This run uses the ASAP7 PDK with modified .lib files. The gates' delay, capacitance and power values were changed, so the results differ from those of the original ASAP7. The other PDK files (.lef, .gds, wire RC) are unchanged.

[src/rtl/pe_operand_feeder.sv]
// pe_operand_feeder: streams ifmap/weight/bias operands into one PE and
// returns the finished opsum over valid/ready. Option: PE_FEED_ZERO_SKIP_EN.
module pe_operand_feeder #(
    parameter int DATA_W = 8,
    parameter int ACC_W  = 32,
    parameter int ADDR_W = 10,
    parameter int LEN_W  = 8
) (
    input  logic              clk,
    input  logic              rst,
    input  logic              start,
    input  logic [LEN_W-1:0]  cfg_len,
    input  logic [LEN_W-1:0]  cfg_num_out,
    input  logic [ADDR_W-1:0] cfg_if_base,
    input  logic [ADDR_W-1:0] cfg_w_base,
    output logic              busy,
    output logic              done,
    output logic [ADDR_W-1:0] if_addr,
    output logic [ADDR_W-1:0] w_addr,
    output logic              if_rd,
    output logic              w_rd,
    input  logic [DATA_W-1:0] if_data,
    input  logic [DATA_W-1:0] w_data,
    output logic [LEN_W-1:0]  b_addr,
    input  logic [ACC_W-1:0]  b_data,
    output logic [DATA_W-1:0] pe_ifmap,
    output logic [DATA_W-1:0] pe_weight,
    output logic [ACC_W-1:0]  pe_bias,
    output logic              pe_en,
    output logic              pe_first,
    input  logic [ACC_W-1:0]  pe_opsum,
    output logic [ACC_W-1:0]  out_data,
    output logic              out_valid,
    input  logic              out_ready
);

    typedef enum logic [2:0] {
        S_IDLE,
        S_ISSUE,
        S_LAST,
        S_WAIT,
        S_OUT
    } state_t;

    localparam logic [LEN_W-1:0]  L_ONE = LEN_W'(1);
    localparam logic [ADDR_W-1:0] A_ONE = ADDR_W'(1);

    state_t r_state;
    state_t w_next;

    logic [LEN_W-1:0]  r_k;
    logic [LEN_W-1:0]  r_n;
    logic [LEN_W-1:0]  r_beat;
    logic [LEN_W-1:0]  r_oidx;
    logic [ADDR_W-1:0] r_if_ptr;
    logic [ADDR_W-1:0] r_w_ptr;
    logic              r_v;
    logic              r_first;
    logic              r_done;
    logic [ACC_W-1:0]  r_out_data;

    logic w_issue;
    logic w_last_beat;
    logic w_last_out;

    assign w_issue     = (r_state == S_ISSUE);
    assign w_last_beat = (r_beat == r_k - L_ONE);
    assign w_last_out  = (r_oidx == r_n - L_ONE);

    // State register
    always_ff @(posedge clk) begin
        if (rst) r_state <= S_IDLE;
        else     r_state <= w_next;
    end

    // Next-state decode
    always_comb begin
        w_next = r_state;
        unique case (r_state)
            S_IDLE:  if (start && cfg_num_out != '0) w_next = S_ISSUE;
            S_ISSUE: if (w_last_beat) w_next = S_LAST;
            S_LAST:  w_next = S_WAIT;
            S_WAIT:  w_next = S_OUT;
            S_OUT:   if (out_ready) w_next = w_last_out ? S_IDLE : S_ISSUE;
            default: w_next = S_IDLE;
        endcase
    end

    // Job config, pointers, counters, opsum capture and PE-side pipeline
    always_ff @(posedge clk) begin
        if (rst) begin
            r_k        <= '0;
            r_n        <= '0;
            r_beat     <= '0;
            r_oidx     <= '0;
            r_if_ptr   <= '0;
            r_w_ptr    <= '0;
            r_v        <= 1'b0;
            r_first    <= 1'b0;
            r_done     <= 1'b0;
            r_out_data <= '0;
        end else begin
            r_done  <= 1'b0;
            r_v     <= w_issue;
            r_first <= w_issue && (r_beat == '0);
            unique case (r_state)
                S_IDLE: begin
                    if (start) begin
                        r_k      <= (cfg_len == '0) ? L_ONE : cfg_len;
                        r_n      <= cfg_num_out;
                        r_if_ptr <= cfg_if_base;
                        r_w_ptr  <= cfg_w_base;
                        r_oidx   <= '0;
                        r_beat   <= '0;
                        r_done   <= (cfg_num_out == '0);
                    end
                end
                S_ISSUE: begin
                    r_if_ptr <= r_if_ptr + A_ONE;
                    r_w_ptr  <= r_w_ptr + A_ONE;
                    r_beat   <= r_beat + L_ONE;
                end
                S_WAIT: r_out_data <= pe_opsum;
                S_OUT: begin
                    if (out_ready) begin
                        r_beat <= '0;
                        r_oidx <= r_oidx + L_ONE;
                        r_done <= w_last_out;
                    end
                end
                default: ;
            endcase
        end
    end

    assign busy    = (r_state != S_IDLE);
    assign done    = r_done;
    assign if_rd   = w_issue;
    assign w_rd    = w_issue;
    assign if_addr = w_issue ? r_if_ptr : '0;
    assign w_addr  = w_issue ? r_w_ptr : '0;
    assign b_addr  = w_issue ? r_oidx : '0;

    assign pe_ifmap  = r_v ? if_data : '0;
    assign pe_weight = r_v ? w_data : '0;
    assign pe_bias   = r_first ? b_data : '0;
    assign pe_first  = r_first;

`ifdef PE_FEED_ZERO_SKIP_EN
    // A zero ifmap adds nothing; beat 0 always fires to load the bias.
    assign pe_en = r_v && (r_first || if_data != '0);
`else
    assign pe_en = r_v;
`endif

    assign out_data  = r_out_data;
    assign out_valid = (r_state == S_OUT);

endmodule

[config.mk]
export PLATFORM = asap7
export DESIGN_NAME = pe_operand_feeder
export DESIGN_NICKNAME = d
export VERILOG_FILES = /design/src/rtl/pe_operand_feeder.sv
export SDC_FILE = /design/constraint.sdc
export NUM_CORES = 1
export LEC_CHECK = 0
export BC_NLDM_LIB_FILES = /design/modified/asap7sc7p5t_AO_RVT_FF_nldm_211120.lib /design/modified/asap7sc7p5t_INVBUF_RVT_FF_nldm_220122.lib /design/modified/asap7sc7p5t_OA_RVT_FF_nldm_211120.lib /design/modified/asap7sc7p5t_SIMPLE_RVT_FF_nldm_211120.lib /design/modified/asap7sc7p5t_SEQ_RVT_FF_nldm_220123.lib
export BUFFER_PORTS_ARGS = -buffer_cell BUFx2_ASAP7_75t_R
export CAP_MARGIN = 20
export CORE_MARGIN = 1
export CORE_UTILIZATION = 46
export CORNER = BC
export CTS_CLUSTER_DIAMETER = 20
export DETAILED_ROUTE_END_ITERATION = 7
export PLACE_DENSITY_LB_ADDON = 0.25
export SLEW_MARGIN = 20
export SYNTH_ARGS = -nofsm -noshare
export SYNTH_HDL_FRONTEND = slang
export SYNTH_SLANG_ARGS = --single-unit
export TNS_END_PERCENT = 10
[constraint.sdc]
# times in ps, capacitances in fF
create_clock -name clk -period 250 [get_ports clk]
set_input_delay 25 -clock clk [delete_from_list [all_inputs] [get_ports clk]]
set_output_delay 25 -clock clk [all_outputs]
set_load 10 [all_outputs]
[asap7_excerpts/config.mk]
# From asap7/config.mk (excerpt)
# A value set with ?= is a default, which the design's own settings replace.
export DONT_USE_CELLS          = *x1p*_ASAP7* *xp*_ASAP7*
export DONT_USE_CELLS          += SDF* ICG*
export PLACE_DENSITY ?= 0.60
export MIN_ROUTING_LAYER       ?= M2
export MIN_CLK_ROUTING_LAYER   ?= M4
export MAX_ROUTING_LAYER       ?= M7
[asap7_excerpts/tech.lef]
# From asap7/lef/asap7_tech_1x_201209.lef (excerpt)
LAYER M1
  TYPE ROUTING ;
  DIRECTION VERTICAL ;
  PITCH 0.036 ;
  WIDTH 0.018 ;
END M1
LAYER M2
  TYPE ROUTING ;
  DIRECTION HORIZONTAL ;
  WIDTH 0.018 ;
  PITCH 0.045 0.036 ;
END M2
LAYER M3
  TYPE ROUTING ;
  DIRECTION VERTICAL ;
  PITCH 0.036 ;
  WIDTH 0.018 ;
END M3
LAYER M4
  TYPE ROUTING ;
  DIRECTION HORIZONTAL ;
  PITCH 0.048 ;
  WIDTH 0.024 ;
END M4
LAYER M5
  TYPE ROUTING ;
  DIRECTION VERTICAL ;
  PITCH 0.048 ;
  WIDTH 0.024 ;
END M5
LAYER M6
  TYPE ROUTING ;
  DIRECTION HORIZONTAL ;
  PITCH 0.064 ;
  WIDTH 0.032 ;
END M6
LAYER M7
  TYPE ROUTING ;
  DIRECTION VERTICAL ;
  PITCH 0.064 ;
  WIDTH 0.032 ;
  TYPE ROUTING ;
  DIRECTION VERTICAL ;
END M7
# From asap7/lef/asap7sc7p5t_28_R_1x_220121a.lef (excerpt)
SITE asap7sc7p5t
  CLASS CORE ;
  SIZE 0.054 BY 0.270 ;
END asap7sc7p5t
[asap7_excerpts/setRC.tcl]
# From asap7/setRC.tcl (excerpt)
# kohm/um and fF/um, for estimates until the routed wires are extracted.
set_layer_rc -layer M2 -resistance 4.62311E-02 -capacitance 1.84542E-01
set_layer_rc -layer M3 -resistance 3.63251E-02 -capacitance 1.53955E-01
set_layer_rc -layer M4 -resistance 2.03083E-02 -capacitance 1.89434E-01
set_layer_rc -layer M5 -resistance 1.93005E-02 -capacitance 1.71593E-01
set_layer_rc -layer M6 -resistance 1.18619E-02 -capacitance 1.76146E-01
set_layer_rc -layer M7 -resistance 1.25311E-02 -capacitance 1.47030E-01
set_wire_rc -signal -resistance 3.23151E-02 -capacitance 1.73323E-01
set_wire_rc -clock -resistance 5.13971E-02 -capacitance 1.44549E-01
[asap7_excerpts/modified/cells.lib]
/* Modified .lib (not the original ASAP7 values) */
/* Excerpt of the modified library that the flow read. It holds, for a selection of cell families,
   the type with the most total area after synthesis (run 1). Some cells of the worst setup path
   after synthesis (run 1) are included. Delay tables are given for some arcs of that path, cut to
   the rows and columns near its slews and loads. The other tables are samples, cut to their first
   index points. Units and nominal conditions, the same in each file, are given once. Everything
   else is left out. */
/* /design/modified/asap7sc7p5t_AO_RVT_FF_nldm_211120.lib (modified) */
library (asap7sc7p5t_AO_RVT_FF_nldm_211120) {
  delay_model : table_lookup;
  capacitive_load_unit (1,ff);
  leakage_power_unit : "1pW";
  time_unit : "1ps";
  voltage_unit : "1V";
  nom_voltage : 0.77;
  lu_table_template (delay_template_7x7_x1) {
    variable_1 : input_net_transition;
    variable_2 : total_output_net_capacitance;
  }
  cell (AOI21x1_ASAP7_75t_R) {
    area : 0.11664;
    leakage_power () {
      value : 67.0579;
    }
    pin (Y) {
      direction : output;
      function : "(!A1 * !B) + (!A2 * !B)";
      timing () {
        related_pin : "A1";
        timing_sense : negative_unate;
        timing_type : combinational;
        cell_rise (delay_template_7x7_x1) {
          index_1 ("5, 10");
          index_2 ("0.36, 0.72, 1.44");
          values ( \
            "7.10209, 8.3352, 10.6847", \
            "8.22094, 9.59178, 11.982" \
          );
        }
      }
    }
    pin (A1) {
      direction : input;
      capacitance : 1.30178;
    }
    pin (A2) {
      direction : input;
      capacitance : 1.14426;
    }
    pin (B) {
      direction : input;
      capacitance : 1.3037;
    }
  }
}
/* /design/modified/asap7sc7p5t_INVBUF_RVT_FF_nldm_220122.lib (modified) */
library (asap7sc7p5t_INVBUF_RVT_FF_nldm_211120) {
  lu_table_template (delay_template_7x7_x1) {
    variable_1 : input_net_transition;
    variable_2 : total_output_net_capacitance;
  }
  cell (BUFx2_ASAP7_75t_R) {
    area : 0.0729;
    leakage_power () {
      value : 80.8901;
    }
    pin (Y) {
      direction : output;
      function : "A";
      timing () {
        related_pin : "A";
        timing_sense : positive_unate;
        timing_type : combinational;
        cell_rise (delay_template_7x7_x1) {
          index_1 ("10, 20, 40");
          index_2 ("5.76, 11.52, 23.04");
          values ( \
            "18.9148, 25.9751, 39.8533", \
            "21.379, 28.4383, 42.3263", \
            "24.8345, 31.9612, 45.8553" \
          );
        }
      }
    }
    pin (A) {
      direction : input;
      capacitance : 0.68668;
    }
  }
  cell (BUFx6f_ASAP7_75t_R) {
    area : 0.1458;
    pin (Y) {
      direction : output;
      function : "A";
      timing () {
        related_pin : "A";
        timing_sense : positive_unate;
        timing_type : combinational;
        cell_rise (delay_template_7x7_x1) {
          index_1 ("10, 20");
          index_2 ("2.88, 5.76, 11.52");
          values ( \
            "11.6072, 13.1452, 15.7951", \
            "13.9143, 15.4701, 18.1315" \
          );
        }
      }
    }
    pin (A) {
      direction : input;
      capacitance : 1.58646;
    }
  }
  cell (INVx1_ASAP7_75t_R) {
    area : 0.04374;
    leakage_power () {
      value : 24.4622;
    }
    pin (Y) {
      direction : output;
      function : "!A";
      timing () {
        related_pin : "A";
        timing_sense : negative_unate;
        timing_type : combinational;
        cell_rise (delay_template_7x7_x1) {
          index_1 ("5, 10, 20");
          index_2 ("0.72, 1.44, 2.88");
          values ( \
            "5.71435, 7.88715, 12.1418", \
            "7.34051, 9.73738, 13.9729", \
            "9.64184, 12.8256, 17.8425" \
          );
        }
      }
    }
    pin (A) {
      direction : input;
      capacitance : 0.60167;
    }
  }
}
/* /design/modified/asap7sc7p5t_OA_RVT_FF_nldm_211120.lib (modified) */
library (asap7sc7p5t_OA_RVT_FF_nldm_211120) {
  lu_table_template (delay_template_7x7_x1) {
    variable_1 : input_net_transition;
    variable_2 : total_output_net_capacitance;
  }
  power_lut_template (power_template_7x7_x1) {
    variable_1 : input_transition_time;
    variable_2 : total_output_net_capacitance;
  }
  cell (OA211x2_ASAP7_75t_R) {
    area : 0.11664;
    leakage_power () {
      value : 103.278;
    }
    pin (Y) {
      direction : output;
      function : "(A1 * B * C) + (A2 * B * C)";
      timing () {
        related_pin : "A1";
        timing_sense : positive_unate;
        timing_type : combinational;
        cell_rise (delay_template_7x7_x1) {
          index_1 ("5, 10");
          index_2 ("1.44, 2.88");
          values ( \
            "23.618, 27.1371", \
            "25.35, 28.7523" \
          );
        }
      }
      internal_power () {
        related_pin : "C";
        when : "(!A1 * A2 * B)";
        rise_power (power_template_7x7_x1) {
          index_1 ("5, 10");
          index_2 ("1.44, 2.88");
          values ( \
            "0.198334, 0.203519", \
            "0.196495, 0.201504" \
          );
        }
      }
    }
    pin (A1) {
      direction : input;
      capacitance : 0.643988;
    }
    pin (A2) {
      direction : input;
      capacitance : 0.678799;
    }
    pin (B) {
      direction : input;
      capacitance : 0.52005;
    }
    pin (C) {
      direction : input;
      capacitance : 0.532241;
    }
  }
}
/* /design/modified/asap7sc7p5t_SIMPLE_RVT_FF_nldm_211120.lib (modified) */
library (asap7sc7p5t_SIMPLE_RVT_FF_nldm_250407) {
  lu_table_template (delay_template_7x7) {
    variable_1 : input_net_transition;
    variable_2 : total_output_net_capacitance;
  }
  power_lut_template (power_template_7x7) {
    variable_1 : input_transition_time;
    variable_2 : total_output_net_capacitance;
  }
  cell (AND2x2_ASAP7_75t_R) {
    area : 0.08748;
    cell_leakage_power : 89.5617;
    leakage_power () {
      value : 89.5617;
    }
    pin (Y) {
      direction : output;
      function : "(A * B)";
      timing () {
        related_pin : "A";
        timing_sense : positive_unate;
        timing_type : combinational;
        cell_rise (delay_template_7x7) {
          index_1 ("5, 10");
          index_2 ("1.44, 2.88");
          values ( \
            "11.7278, 13.736", \
            "12.5106, 14.5169" \
          );
        }
      }
      internal_power () {
        related_pin : "B";
        rise_power (power_template_7x7) {
          index_1 ("5, 10");
          index_2 ("1.44, 2.88, 5.76");
          values ( \
            "0.311836, 0.322249, 0.332272", \
            "0.307121, 0.316223, 0.32726" \
          );
        }
      }
    }
    pin (A) {
      direction : input;
      capacitance : 0.463732;
    }
    pin (B) {
      direction : input;
      capacitance : 0.473149;
    }
  }
  cell (NAND2x1_ASAP7_75t_R) {
    area : 0.08748;
    cell_leakage_power : 46.7346;
    leakage_power () {
      value : 46.7346;
    }
    pin (Y) {
      direction : output;
      function : "(!A) + (!B)";
    }
    pin (A) {
      direction : input;
      capacitance : 1.08977;
    }
    pin (B) {
      direction : input;
      capacitance : 1.09136;
    }
  }
  cell (NAND2x2_ASAP7_75t_R) {
    area : 0.1458;
    pin (Y) {
      direction : output;
      function : "(!A) + (!B)";
      timing () {
        related_pin : "B";
        timing_sense : negative_unate;
        timing_type : combinational;
        cell_rise (delay_template_7x7) {
          index_1 ("20, 40, 80, 160");
          index_2 ("1.44, 2.88");
          values ( \
            "8.94986, 11.409", \
            "11.8542, 15.0506", \
            "16.1977, 20.4145", \
            "22.9138, 28.3606" \
          );
        }
      }
    }
    pin (A) {
      direction : input;
      capacitance : 2.12008;
    }
    pin (B) {
      direction : input;
      capacitance : 2.24398;
    }
  }
  cell (NOR2x1_ASAP7_75t_R) {
    area : 0.08748;
    cell_leakage_power : 40.3682;
    leakage_power () {
      value : 40.3682;
    }
    pin (Y) {
      direction : output;
      function : "(!A * !B)";
      timing () {
        related_pin : "B";
        timing_sense : negative_unate;
        timing_type : combinational;
        cell_fall (delay_template_7x7) {
          index_1 ("10, 20, 40");
          index_2 ("2.88, 5.76, 11.52");
          values ( \
            "12.8308, 19.7675, 33.4377", \
            "15.9225, 22.9615, 36.6809", \
            "20.4075, 29.1252, 43.2279" \
          );
        }
      }
    }
    pin (A) {
      direction : input;
      capacitance : 1.18749;
    }
    pin (B) {
      direction : input;
      capacitance : 1.20357;
    }
  }
  cell (OR2x2_ASAP7_75t_R) {
    area : 0.08748;
    pin (Y) {
      direction : output;
      function : "(A) + (B)";
      timing () {
        related_pin : "B";
        timing_sense : positive_unate;
        timing_type : combinational;
        cell_rise (delay_template_7x7) {
          index_1 ("10, 20");
          index_2 ("1.44, 2.88");
          values ( \
            "17.6003, 20.3447", \
            "20.8486, 23.5898" \
          );
        }
      }
    }
    pin (A) {
      direction : input;
      capacitance : 0.465036;
    }
    pin (B) {
      direction : input;
      capacitance : 0.463354;
    }
  }
  cell (OR3x1_ASAP7_75t_R) {
    area : 0.08748;
    cell_leakage_power : 77.1751;
    leakage_power () {
      value : 77.1751;
    }
    pin (Y) {
      direction : output;
      function : "(A) + (B) + (C)";
    }
    pin (A) {
      direction : input;
      capacitance : 0.529493;
    }
    pin (B) {
      direction : input;
      capacitance : 0.496681;
    }
    pin (C) {
      direction : input;
      capacitance : 0.523477;
    }
  }
  cell (XOR2x2_ASAP7_75t_R) {
    area : 0.16038;
    cell_leakage_power : 134.062;
    leakage_power () {
      value : 134.062;
    }
    pin (Y) {
      direction : output;
      function : "(A * !B) + (!A * B)";
      timing () {
        related_pin : "A";
        timing_sense : non_unate;
        timing_type : combinational;
        cell_rise (delay_template_7x7) {
          index_1 ("5, 10, 20");
          index_2 ("1.44, 2.88");
          values ( \
            "25.1139, 27.9245", \
            "26.7091, 29.5243", \
            "29.4835, 32.3011" \
          );
        }
      }
    }
    pin (A) {
      direction : input;
      capacitance : 1.04562;
    }
    pin (B) {
      direction : input;
      capacitance : 1.13583;
    }
  }
}
/* /design/modified/asap7sc7p5t_SEQ_RVT_FF_nldm_220123.lib (modified) */
library (asap7sc7p5t_SEQ_RVT_FF_nldm_220123) {
  lu_table_template (delay_template_7x7) {
    variable_1 : input_net_transition;
    variable_2 : total_output_net_capacitance;
  }
  power_lut_template (passive_power_template_7x1) {
    variable_1 : input_transition_time;
  }
  cell (DFFHQNx1_ASAP7_75t_R) {
    area : 0.2916;
    leakage_power () {
      value : 75.349;
    }
    pin (QN) {
      direction : output;
      function : "IQN";
      timing () {
        related_pin : "CLK";
        timing_sense : non_unate;
        timing_type : rising_edge;
        cell_fall (delay_template_7x7) {
          index_1 ("5, 10, 20");
          index_2 ("5.76, 11.52");
          values ( \
            "60.5106, 78.2437", \
            "62.3448, 80.0603", \
            "65.6002, 83.352" \
          );
        }
      }
    }
    pin (CLK) {
      direction : input;
      capacitance : 0.605532;
      internal_power () {
        when : "(!D * !QN)";
        fall_power (passive_power_template_7x1) {
          index_1 ("5, 10");
          values ( \
            "0.686142, 0.680603" \
          );
        }
      }
    }
    pin (D) {
      direction : input;
      capacitance : 0.720766;
    }
    ff (IQN,IQNN) {
      clocked_on : "CLK";
      next_state : "!D";
    }
  }
}
Results with the modified .lib:
# Word-level counts from Yosys, hierarchy flattened
# Cells that the tools add are included.
# Widths: inputs -> output; s select.
# totals
ff_bits	90
input_bits	120
output_inout_bits	115
wordCells	67
# op_classes
n_addsub	6
eq_ne	10
mux	24
n_reduce_logical	16
# op_table
op	count
$mux 8	7
$mux 10	4
$pmux 10 s2	2
$mux 32	1
$logic_not 8->1	3
$pmux 8 s3	1
$add 10x1->10 const B	2
$add 8x1->8 const B	2
$eq 8x8->1	2
$pmux 8 s2	1
$sub 8x1->8 const B	2
$pmux 3 s5	1
$mux 3	3
$reduce_and 3->1	3
$reduce_bool 8->1	1
$eq 3x2->1 const B	2
$reduce_bool 3->1	2
$ne 2x1->1 const B	2
$ne 2x2->1 const B	2
$reduce_and 2->1	2
$reduce_bool 2->1	2
$eq 3x1->1 const B	1
$eq 3x3->1 const B	1
$logic_not 3->1	1
3 further kinds	6

# Logic depth before layout (Yosys ltp)
# Gate-level depths: netlist (run 1).
# logic_depth
word_depth	5
ltp_mapped	9
ltp_nobuf	6

# Worst setup path after synthesis (run 1)
# OpenSTA, ideal clock, no wires.
# synth_path
kind	register to output
startpoint	register r_state[1]
endpoint	output b_addr[2]
arrival_ps	226.3
t_required_ps	225.0
path_slack_ps	-1.3
path_stages_with_launch	8
path_buffers	4
cell_sequence	DFFHQNx1 > NAND2x2 > OR2x2 > BUFx6f > BUFx2 > BUFx2 > BUFx2 > NOR2x1
# synth_between
elab_chain_cells	2
# synth_lines
element	line	text
from (decl)	48	state_t r_state;
from (signal assigned)	73	else r_state <= w_next;
$eq 3x1->1	66	assign w_issue = (r_state == S_ISSUE);
$mux 8	142	assign b_addr = w_issue ? r_oidx : '0;
to (decl)	24	output logic [LEN_W-1:0] b_addr,
# Every way passes these cells.

# Final worst setup path (run 1)
# layout_path
startpoint	register r_state[2]
endpoint	output w_addr[0]
# layout_between
elab_chain_cells	2
# layout_lines
element	line	text
$eq 3x1->1	66	
$mux 10	141	assign w_addr = w_issue ? r_w_ptr : '0;
to (decl)	19	output logic [ADDR_W-1:0] w_addr,
# Every way passes these cells.

# Cells and area after synthesis (run 1), for the excerpt's cell types
# synth_cells_by_type
lib_cell	count	total_area_um2
DFFHQNx1	90	26.244
OA211x2	58	6.765
AND2x2	69	6.036
NAND2x1	52	4.549
NOR2x1	41	3.587
INVx1	73	3.193
OR3x1	31	2.712
BUFx2	36	2.624
XOR2x2	15	2.406
AOI21x1	17	1.983
OR2x2	8	0.700
BUFx6f	1	0.146
NAND2x2	1	0.146
types not in the excerpt (20)	124	13.705
total	616	74.795

# Cell delays on the worst setup path before layout (run 1)
# OpenSTA, ideal clock, no wires.
# synth_path_start
kind	register to output
launch_clk_at_ps	0.0
# synth_path_arcs
lib_cell	pins	edge_in_out	input_transition_ps	load_cap_fF	cell_delay_ps
DFFHQNx1	CLK->QN	rise->fall	0.0	6.40	60.6
NAND2x2	B->Y	fall->rise	49.4	2.85	16.2
OR2x2	B->Y	rise->rise	18.6	1.59	20.7
BUFx6f	A->Y	rise->rise	10.3	8.46	14.5
BUFx2	A->Y	rise->rise	10.8	6.70	20.3
BUFx2	A->Y	rise->rise	20.7	9.20	25.7
BUFx2	A->Y	rise->rise	27.5	12.04	30.4
NOR2x1	B->Y	rise->fall	35.1	10.00	37.9
# synth_path_end
arrival_ps	226.3
t_required_ps	225.0
path_slack_ps	-1.3

Results with the modified .lib:
==> results of run 1 <==
-- Yosys cell counts --
master | count | area share [%]
OA33x2 | 1 | 0.19
DFFHQNx1 | 90 | 35
NAND2x2 | 1 | 0.19
OR4x1 | 15 | 2.0
OAI21x1 | 6 | 0.94
OAI22x1 | 1 | 0.19
OR3x1 | 31 | 3.6
XNOR2x2 | 10 | 2.1
OA211x2 | 58 | 9.0
BUFx6f | 1 | 0.19
AND5x2 | 1 | 0.39
NOR2x1 | 41 | 4.8
XOR2x2 | 15 | 3.2
AND2x2 | 69 | 8.1
AO21x1 | 20 | 2.3
OA21x2 | 18 | 2.5
NOR3x1 | 1 | 0.21
AND5x1 | 5 | 0.78
NAND2x1 | 52 | 6.1
AND3x1 | 16 | 1.9
OR5x1 | 1 | 0.16
BUFx3 | 2 | 0.23
AOI21x1 | 17 | 2.7
INVx2 | 1 | 0.078
AO221x1 | 2 | 0.39
AOI22x1 | 2 | 0.39
INVx1 | 73 | 4.3
NAND3x1 | 1 | 0.21
BUFx2 | 36 | 3.5
AO32x1 | 12 | 1.9
AND4x1 | 7 | 0.96
OR2x2 | 8 | 0.94
AOI211x1 | 2 | 0.47
-- power by group through the flow --
stage          clock network (mW)  logic, mW  registers, mW
2_1_floorplan                   0       1.58          0.925
3_3_place_gp                    0       1.86          0.908
3_5_place_dp                    0       1.88          0.910
4_1_cts                     0.348       1.92          0.885
5_1_grt                     0.365       2.00          0.894
6_report                    0.348       1.93          0.885
-- flip-flops by register name, summed over array words and instances, names as in the netlist --
signal,count
done,1
out_data,32
pe_en,1
pe_first,1
r_beat,8
r_if_ptr,10
r_k,8
r_n,8
r_oidx,8
r_state,3
r_w_ptr,10
-- area by class of cell --
type                       count  area [sq um]
multi-input combinational    413          42.5
inverter                      74          3.30
clock inverter                 6          1.52
sequential                    90          26.3
fill                         798          56.2
clock buffer                  10          1.24
timing repair buffer         316          23.9
tap                           92          2.68
-- logic make-up after synthesis --
family	Yosys count
xor gates and xnor gates	25
buffers and inverters	113
DFF	90
and+or+nand+nor	249
AOI/OAI and AO/OA	139
-- layer usage --
metal	GRT usage [%]	up-vias	wire [um]
M1	-	2661	-
M2	21.5	3367	650
M3	20.8	481	873
M4	3.54	125	231
M5	4.31	0	127
M6	0	0	0
M7	0	-	0
-- worst max-delay path, delay by kind of cell (launching register included) --
| kind | cells | cell delay (ps) |
|---|---|---|
| flip-flops | 1 | 56 |
| buffers and inverters | 2 | 48 |
| AND/OR/NAND/NOR | 3 | 60 |
-- cells in the final DEF (no fill, tap or decap), drive strengths merged, types with 17 or more instances in the layout --
master	n
AO21	20
OA21	18
OA211	58
DFFHQN	90
NAND2	53
BUF	326
INV	76
NOR2	41
AND2	69
OR3	31
AOI21	17
-- worst paths after layout --
kind / depth (start not counted) / slack [ps] / to / startpoint
worst min register to register: 2 / 57 / r_if_ptr[0] / r_if_ptr[0]
worst max register to register: 5 / 11 / r_beat[7] / r_beat[1]
worst min-delay path: 3 / 6 / out_data[20] / pe_opsum[20]
worst max-delay path: 5 / 7 / w_addr[0] / r_state[2]
-- stage by stage --
step / instances / worst slack [ps] / cell area (sq um)
detailed placement: 936 / 13.3 / 94.6
finish: 1001 / 6.71 / 101
CTS: 999 / 1.86 / 101
global route: 1001 / 0.566 / 101
floorplan: 616 / -1.29 / 74.8
global placement: 936 / 17.1 / 94.6
-- timing repair --
action | CTS | global route
endpoints found under the hold margin | 46 | 0
pin swaps | 0 | 1
setup buffers | 1 | 2
resized for setup | 15 | 2
endpoints found under the setup margin | 30 | 10
hold buffers | 46 | 0
==> impl_metrics.yaml, run 1 <==
critical_path:
  arrival_ps: 218
  crit_fanout: 15
  slowest_stage: "DFFHQNx1"
  crit_required_ps: 225
  crit_chain: "NAND2x2 -> OR2x6 -> BUFx4f -> NOR2x1 -> BUFx2"
  critPathLaunchType: "flip-flop"
  critPathKind: "flip-flop to output port"
  slowest_delay_ps: 56
  cp-end-kind: "output port"
routing:
  dr.pass1.iters: 4
  dr.first_iter.drc_count: 120
  viasPerCell: 6.63
  vias: 6634
  routed_wirelength_mm: 1.88
  ant_nets: 0
  wire_per_inst_um: 1.88
  drc: 0
synth:
  synth_adder_area_share_pct: 0
  syn-num-nets: 736
  synth_xor_area_share_pct: 5.36
  netlist_area_sq_um: 74.8
  ys_types: 33
  synthCells: 616
  yosysWarnings: 1
  synth_comb_area_leader: "simple AND/OR/NAND/NOR gates"
  synth_simple_gate_area_share_pct: 30.3
  seq_area_frac_synth_pct: 35.1
  synth-compound-area-share_pct: 20.9
  synth_seq_cells: 90
  avgSynthCellArea_sq_um: 0.121
timing:
  relSlewSlack_pct: 59.9
  rsz0062_at_grt: "no"
  holdWs_ps: 6.18
  finalClockSkew_ps: 4.18
  period_share_pct: 97.3
  setup-violations-final: 0
  slew_viol_final: 0
  min_period_ps: 243
  tightest_slew_ps: 128
  max_freq_mhz: 4110
  hold_violations: 0
  fin_tns_setup_ps: 0
power:
  power.switching_mw: 1.71
  combPwrFrac_pct: 61.0
  switching_share_pct: 54.0
  p_total_mw: 3.16
  vdd_drop_max_mv: 8.44
  power.leakage_nw: 54.7
  p_clk_share_pct: 11.0
  intPower_mw: 1.46
  power_density_mw_per_mm2: 31200
  power_frac_seq_pct: 28.0
outcome:
  status: "finished clean"
flow_run:
  cap_violations: 0
clock_tree:
  clk_latency_ps: 48
  cts_made_buffers: 9
  max-clock-path-buffers: 2
  cts.reportedPaths.clkPinSlew_ps: 26
  clkSinkCount: 90
  cts_tree: "done"
  htreeDepth: 3
  cts_root_buf: "BUFx4"
global_routing:
  grt_max_degree: 70
  grt-ovfl-total: 0
  track_usage_pct: 10.3
  grt_pass1_wl_mm: 2.93
  grt_pass1_vias: 6410
die:
  die_w_um: 14.8
  boundaryPins: 235
  initial_core_util_pct: 47.5
  core_sq_um: 158
  die_area_sq_um: 218
  fp.dieH_um: 14.8
  row_count: 46
placement:
  place_congestion: 0.551
  hpwl_mm: 1.42
  portBuffers: 234
layout:
  finalNetCount: 1024
  drive_gt1_share_pct: 56.8
  antenna_cells: 0
  final_util_pct: 64.3
  syn2layout_area_growth_pct: 35.5
hold_path:
  worstHoldPathType: "primary input to flip-flop"
Note: power is estimated with default switching activity, not from simulation.
==> run 2: changes to the inputs <==
--- a/config.mk
+++ b/config.mk
@@ -6,8 +6,9 @@
 export NUM_CORES = 1
 export LEC_CHECK = 0
 export BC_NLDM_LIB_FILES = /design/modified/asap7sc7p5t_AO_RVT_FF_nldm_211120.lib /design/modified/asap7sc7p5t_INVBUF_RVT_FF_nldm_220122.lib /design/modified/asap7sc7p5t_OA_RVT_FF_nldm_211120.lib /design/modified/asap7sc7p5t_SIMPLE_RVT_FF_nldm_211120.lib /design/modified/asap7sc7p5t_SEQ_RVT_FF_nldm_220123.lib
-export BUFFER_PORTS_ARGS = -buffer_cell BUFx2_ASAP7_75t_R
+export BUFFER_PORTS_ARGS = -buffer_cell BUFx3_ASAP7_75t_R
 export CAP_MARGIN = 20
+export CORE_ASPECT_RATIO = 0.9
 export CORE_MARGIN = 1
 export CORE_UTILIZATION = 46
 export CORNER = BC
Results with the modified .lib:
==> impl_metrics.yaml, run 2 (same netlist as run 1, synthesis figures left out) <==
die:
  die_area_sq_um: 218
  boundaryPins: 235
  die_w_um: 15.4
  core_sq_um: 159
  fp.dieH_um: 14.1
  initial_core_util_pct: 47.0
  row_count: 44
clock_tree:
  htreeDepth: 3
  max-clock-path-buffers: 2
  cts_root_buf: "BUFx4"
  cts.reportedPaths.clkPinSlew_ps: 22
  clkSinkCount: 90
  cts_tree: "done"
  cts_made_buffers: 9
  clk_latency_ps: 47
layout:
  final_area_sq_um: 104
  drive_gt1_share_pct: 56.7
  antenna_cells: 0
  final_util_pct: 65.1
  syn2layout_area_growth_pct: 38.5
  finalNetCount: 1024
  layout_common_cells: "267 x BUFx3, 89 x DFFHQNx1, 73 x INVx1, 69 x AND2x2, 58 x OA211x2"
  final_common_cell: "BUFx3"
  fill_cells: 777
  largest_register_ff_count: 32
routing:
  dr.pass1.iters: 4
  wl_m4_um: 178
  wl_m3_um: 868
  ant_nets: 0
  dr.first_iter.drc_count: 143
  viasPerCell: 6.64
  routed_wirelength_mm: 1.85
  wire_per_inst_um: 1.86
  drc: 0
  vias: 6613
  wl_m2_um: 696
critical_path:
  cpMostUsedCell: "BUFx3"
  crit_chain: "NAND2x2 -> OR2x6 -> BUFx3 -> NOR2x1 -> BUFx3"
  rr_worst_depth: 5
  critPathLaunchType: "flip-flop"
  arrival_ps: 215
  crit_required_ps: 225
  reg2reg_to: "r_beat[7]"
  critPathKind: "flip-flop to output port"
  ff2ff_setup_slack_ps: 16
  rr_startpoint: "r_beat[1]"
  slowest_delay_ps: 55
  slowest_stage: "DFFHQNx1"
  cp-end-kind: "output port"
  crit_fanout: 12
power:
  power_density_mw_per_mm2: 30300
  vdd_drop_max_mv: 6.92
  power.leakage_nw: 59.5
  p_total_mw: 3.14
placement:
  portBuffers: 234
  hpwl_mm: 1.43
  place_congestion: 0.552
  place_area_sq_um: 98.1
  preCtsSetupSlack_ps: 15.4
flow_run:
  cap_violations: 0
hold_path:
  whs_path_depth: 4
  worstHoldPathType: "primary input to flip-flop"
  holdPathEnd: "r_w_ptr[5]"
  min_from: "cfg_w_base[5]"
timing:
  finalWorstSetupSlack_ps: 9.64
  finalClockSkew_ps: 3.83
  max_freq_mhz: 4160
  tightest_slew_ps: 129
  min_period_ps: 240
  relSlewSlack_pct: 59.5
  setup-violations-final: 0
  period_share_pct: 96.1
  fin_tns_setup_ps: 0
  hold_violations: 0
  slew_viol_final: 0
  rsz0062_at_grt: "no"
global_routing:
  grt_pass1_wl_mm: 2.95
  track_usage_pct: 10.2
  grt_max_degree: 54
  grt_pass1_vias: 6403
  grt-ovfl-total: 0
outcome:
  status: "finished clean"
-- run 2: area by class of cell --
class                   instances  area (sq um)  share of cell area (%)
multi-input cells             413          42.5                    41.0
clock buffers                   9         0.919                   0.887
clock inverters                 6          1.01                   0.971
flip-flops and latches         90          26.3                    25.4
inverters                      74          3.28                    3.17
well taps                      88          2.57                    2.48
repair buffers                316          27.1                    26.1
-- run 2: through the flow --
step,cells,hold slack [ps]
after floorplan,616,36.8
after global placement,934,47.8
after detailed placement,934,48.5
after CTS,996,3.25
after global routing,996,4.08
final,996,5.17
-- run 2: power breakdown --
part / total [mW] / internal [mW] / switching [mW]
Combinational: 1.96 / 0.635 / 1.32
Sequential: 0.887 / 0.760 / 0.127
Clock: 0.291 / 0.0640 / 0.227
Total: 3.14 / 1.46 / 1.68
-- run 2: timing repair --
action	4_1_cts	5_1_grt
endpoints found under the hold margin	54	0
gates resized for setup	4	0
hold buffers	47	0
setup endpoints to repair	12	0
setup buffers	1	0
-- run 2: worst max path at each step --
stage | from | endpoint | slack (ps) | depth (start not counted)
floorplan | r_state[1] | b_addr[2] | -1 | 7
global placement | r_state[0] | r_w_ptr[4] | 20 | 6
detailed placement | r_state[0] | r_w_ptr[4] | 15 | 6
CTS | r_state[2] | if_addr[0] | 11 | 5
global route | r_state[2] | if_addr[0] | 2 | 5
finish | r_state[2] | if_addr[0] | 10 | 5
-- run 2: layer usage --
| layer | global-route usage, % | up-vias | share of wire [%] |
|---|---|---|---|
| M7 | 0 | - | 0 |
| M6 | 0 | 0 | 0 |
| M5 | 3.93 | 0 | 5.9 |
| M4 | 3.02 | 130 | 9.6 |
| M3 | 20.5 | 433 | 47 |
| M2 | 22.2 | 3390 | 38 |
| M1 | - | 2660 | - |
-- run 2: worst max-delay path: cells and delay by family (launching register included) --
kind                   cells  cell delay, ps
flip-flops                 1              55
AND/OR/NAND/NOR            3              62
buffers and inverters      2              46
==> run 3: changes to the inputs <==
--- a/config.mk
+++ b/config.mk
@@ -5,6 +5,7 @@
 export SDC_FILE = /design/constraint.sdc
 export NUM_CORES = 1
 export LEC_CHECK = 0
+export ABC_AREA = 1
 export BC_NLDM_LIB_FILES = /design/modified/asap7sc7p5t_AO_RVT_FF_nldm_211120.lib /design/modified/asap7sc7p5t_INVBUF_RVT_FF_nldm_220122.lib /design/modified/asap7sc7p5t_OA_RVT_FF_nldm_211120.lib /design/modified/asap7sc7p5t_SIMPLE_RVT_FF_nldm_211120.lib /design/modified/asap7sc7p5t_SEQ_RVT_FF_nldm_220123.lib
 export BUFFER_PORTS_ARGS = -buffer_cell BUFx3_ASAP7_75t_R
 export CAP_MARGIN = 20
Results with the modified .lib:
==> impl_metrics.yaml, run 3 <==
die:
  die_area_sq_um: 225
  initial_core_util_pct: 46.9
  fp.dieH_um: 14.3
  row_count: 45
  boundaryPins: 235
  core_sq_um: 166
  die_w_um: 15.7
placement:
  hpwl_mm: 1.46
  portBuffers: 234
  place_congestion: 0.554
  place_area_sq_um: 99.1
  place_inst: 966
synth:
  avgSynthCellArea_sq_um: 0.116
  synthCells: 668
  async_flop_share_pct: 0
  synth_largest_area_cell: "DFFHQNx1"
  yosysTopAreaCellShare_pct: 33.7
  syn-num-nets: 788
  synth_seq_cells: 90
  ys_top_cells_by_area: "DFFHQNx1 34%, NAND2x1 12%, AND2x2 11%, OA211x2 6.6%, INVx1 5.3%"
  synthTopCellsByCount: "105 x NAND2x1, 96 x AND2x2, 95 x INVx1, 90 x DFFHQNx1, 44 x OA211x2"
  seq_area_frac_synth_pct: 33.7
  yosysWarnings: 1
  ys_types: 33
  synth_top_flop_cell: "DFFHQNx1"
  netlist_area_sq_um: 77.8
  synth.most_common_cell: "NAND2x1"
timing:
  max_freq_mhz: 4130
  hold_violations: 0
  relSlewSlack_pct: 59.1
  fin_tns_setup_ps: 0
  rsz0062_at_grt: "no"
  setup-violations-final: 0
  tightest_slew_ps: 131
  finalClockSkew_ps: 4.55
  period_share_pct: 96.9
  slew_viol_final: 0
  min_period_ps: 242
critical_path:
  crit_chain: "INVx2 -> AND3x4 -> INVx8 -> BUFx6f -> NOR2x1 -> BUFx3"
  critPathLaunchType: "flip-flop"
  slowest_stage: "DFFHQNx1"
  cp-end-kind: "output port"
  crit_required_ps: 225
  crit_fanout: 15
  critPathKind: "flip-flop to output port"
  slowest_delay_ps: 52
  arrival_ps: 217
hold_path:
  worstHoldPathType: "primary input to flip-flop"
clock_tree:
  cts.reportedPaths.clkPinSlew_ps: 23
  clkSinkCount: 90
  cts_root_buf: "BUFx4"
  cts_made_buffers: 9
  max-clock-path-buffers: 2
  cts_tree: "done"
  clk_latency_ps: 48
  htreeDepth: 3
layout:
  drive_gt1_share_pct: 54.6
  final_util_pct: 64.4
  final_common_cell: "BUFx3"
  antenna_cells: 0
  syn2layout_area_growth_pct: 37.4
  layout_common_cells: "243 x BUFx3, 105 x NAND2x1, 96 x AND2x2, 94 x INVx1, 90 x DFFHQNx1"
  largest_register_ff_count: 32
  final_cells: 1045
  final_area_sq_um: 107
  finalNetCount: 1070
routing:
  dr.first_iter.drc_count: 106
  routed_wirelength_mm: 1.93
  ant_nets: 0
  wire_per_inst_um: 1.85
  drc: 0
  dr.pass1.iters: 4
  viasPerCell: 6.37
  vias: 6660
outcome:
  status: "finished clean"
power:
  power_density_mw_per_mm2: 14100
  vdd_drop_max_mv: 3.66
  p_total_mw: 1.51
  power.leakage_nw: 60.1
flow_run:
  cap_violations: 0
global_routing:
  grt_max_degree: 34
  grt_pass1_vias: 6546
  track_usage_pct: 10.2
  grt_pass1_wl_mm: 3.05
  grt-ovfl-total: 0
## run 3: cell types whose count changed after synthesis, sizes merged, moves of 17 or more
cell / delta
AND2: +28
AND3: +24
INV: +27
NAND2: +52
NOR2: -17
OA21: +17
OR3: -30
## run 3: worst paths after layout
| path | from | slack (ps) | end | cells past startpoint |
|---|---|---|---|---|
| setup reg to reg | r_state[1] | 15 | r_oidx[4] | 9 |
| hold / removal | cfg_len[2] | 2 | r_k[2] | 3 |
| setup / recovery | r_state[0] | 8 | if_addr[9] | 6 |
| hold reg to reg | r_beat[7] | 51 | pe_first | 1 |
## run 3: final cells by class
cell class / count / area [sq um]
clock buffer: 10 / 1.24
sequential: 90 / 26.2
fill: 833 / 59.2
inverter: 101 / 4.64
timing repair buffer: 305 / 26.0
tap: 90 / 2.62
multi-input combinational: 443 / 44.4
clock inverter: 6 / 1.72
## run 3: kinds of logic after synthesis
kind of cell | count (synthesis) | synth area share, %
flops | 90 | 33.7
simple gates | 298 | 35.7
xor+xnor | 8 | 1.65
buf+inv | 136 | 9.36
compound gates | 136 | 19.6
## run 3: per-layer routing
layer,vias to the layer above,global-route usage [%],wire length (um)
M4,116,4.09,235
M6,0,0,0
M5,0,3.52,95
M2,3376,22.4,720
M3,445,19.9,878
M7,-,0,0
M1,2723,-,-
## run 3: timing repair
item / CTS / global route
hold endpoints to repair: 59 / 3
setup buffers: 3 / 0
resized for setup: 4 / 2
endpoints found under the setup margin: 2 / 2
hold buffers: 56 / 3
gates cloned: 0 / 1
## run 3: report_power, final
part	switching [mW]	internal, mW	total (mW)
Sequential	0.0338	0.564	0.598
Combinational	0.379	0.188	0.566
Clock	0.252	0.0904	0.343
Total	0.665	0.842	1.51
## run 3: worst max-delay path, delay by kind of cell (launching register included)
kind / cells / cell delay [ps]
buffers and inverters: 4 / 67
DFF: 1 / 52
and+or+nand+nor: 2 / 40
## run 3: through the flow
stage	worst slack, ps	hold slack (ps)
3_5_place_dp	23.7	43.1
6_report	7.84	2.33
3_3_place_gp	30.0	42.9
5_1_grt	1.51	0.107
2_1_floorplan	11.5	32.3
4_1_cts	2.42	0.172
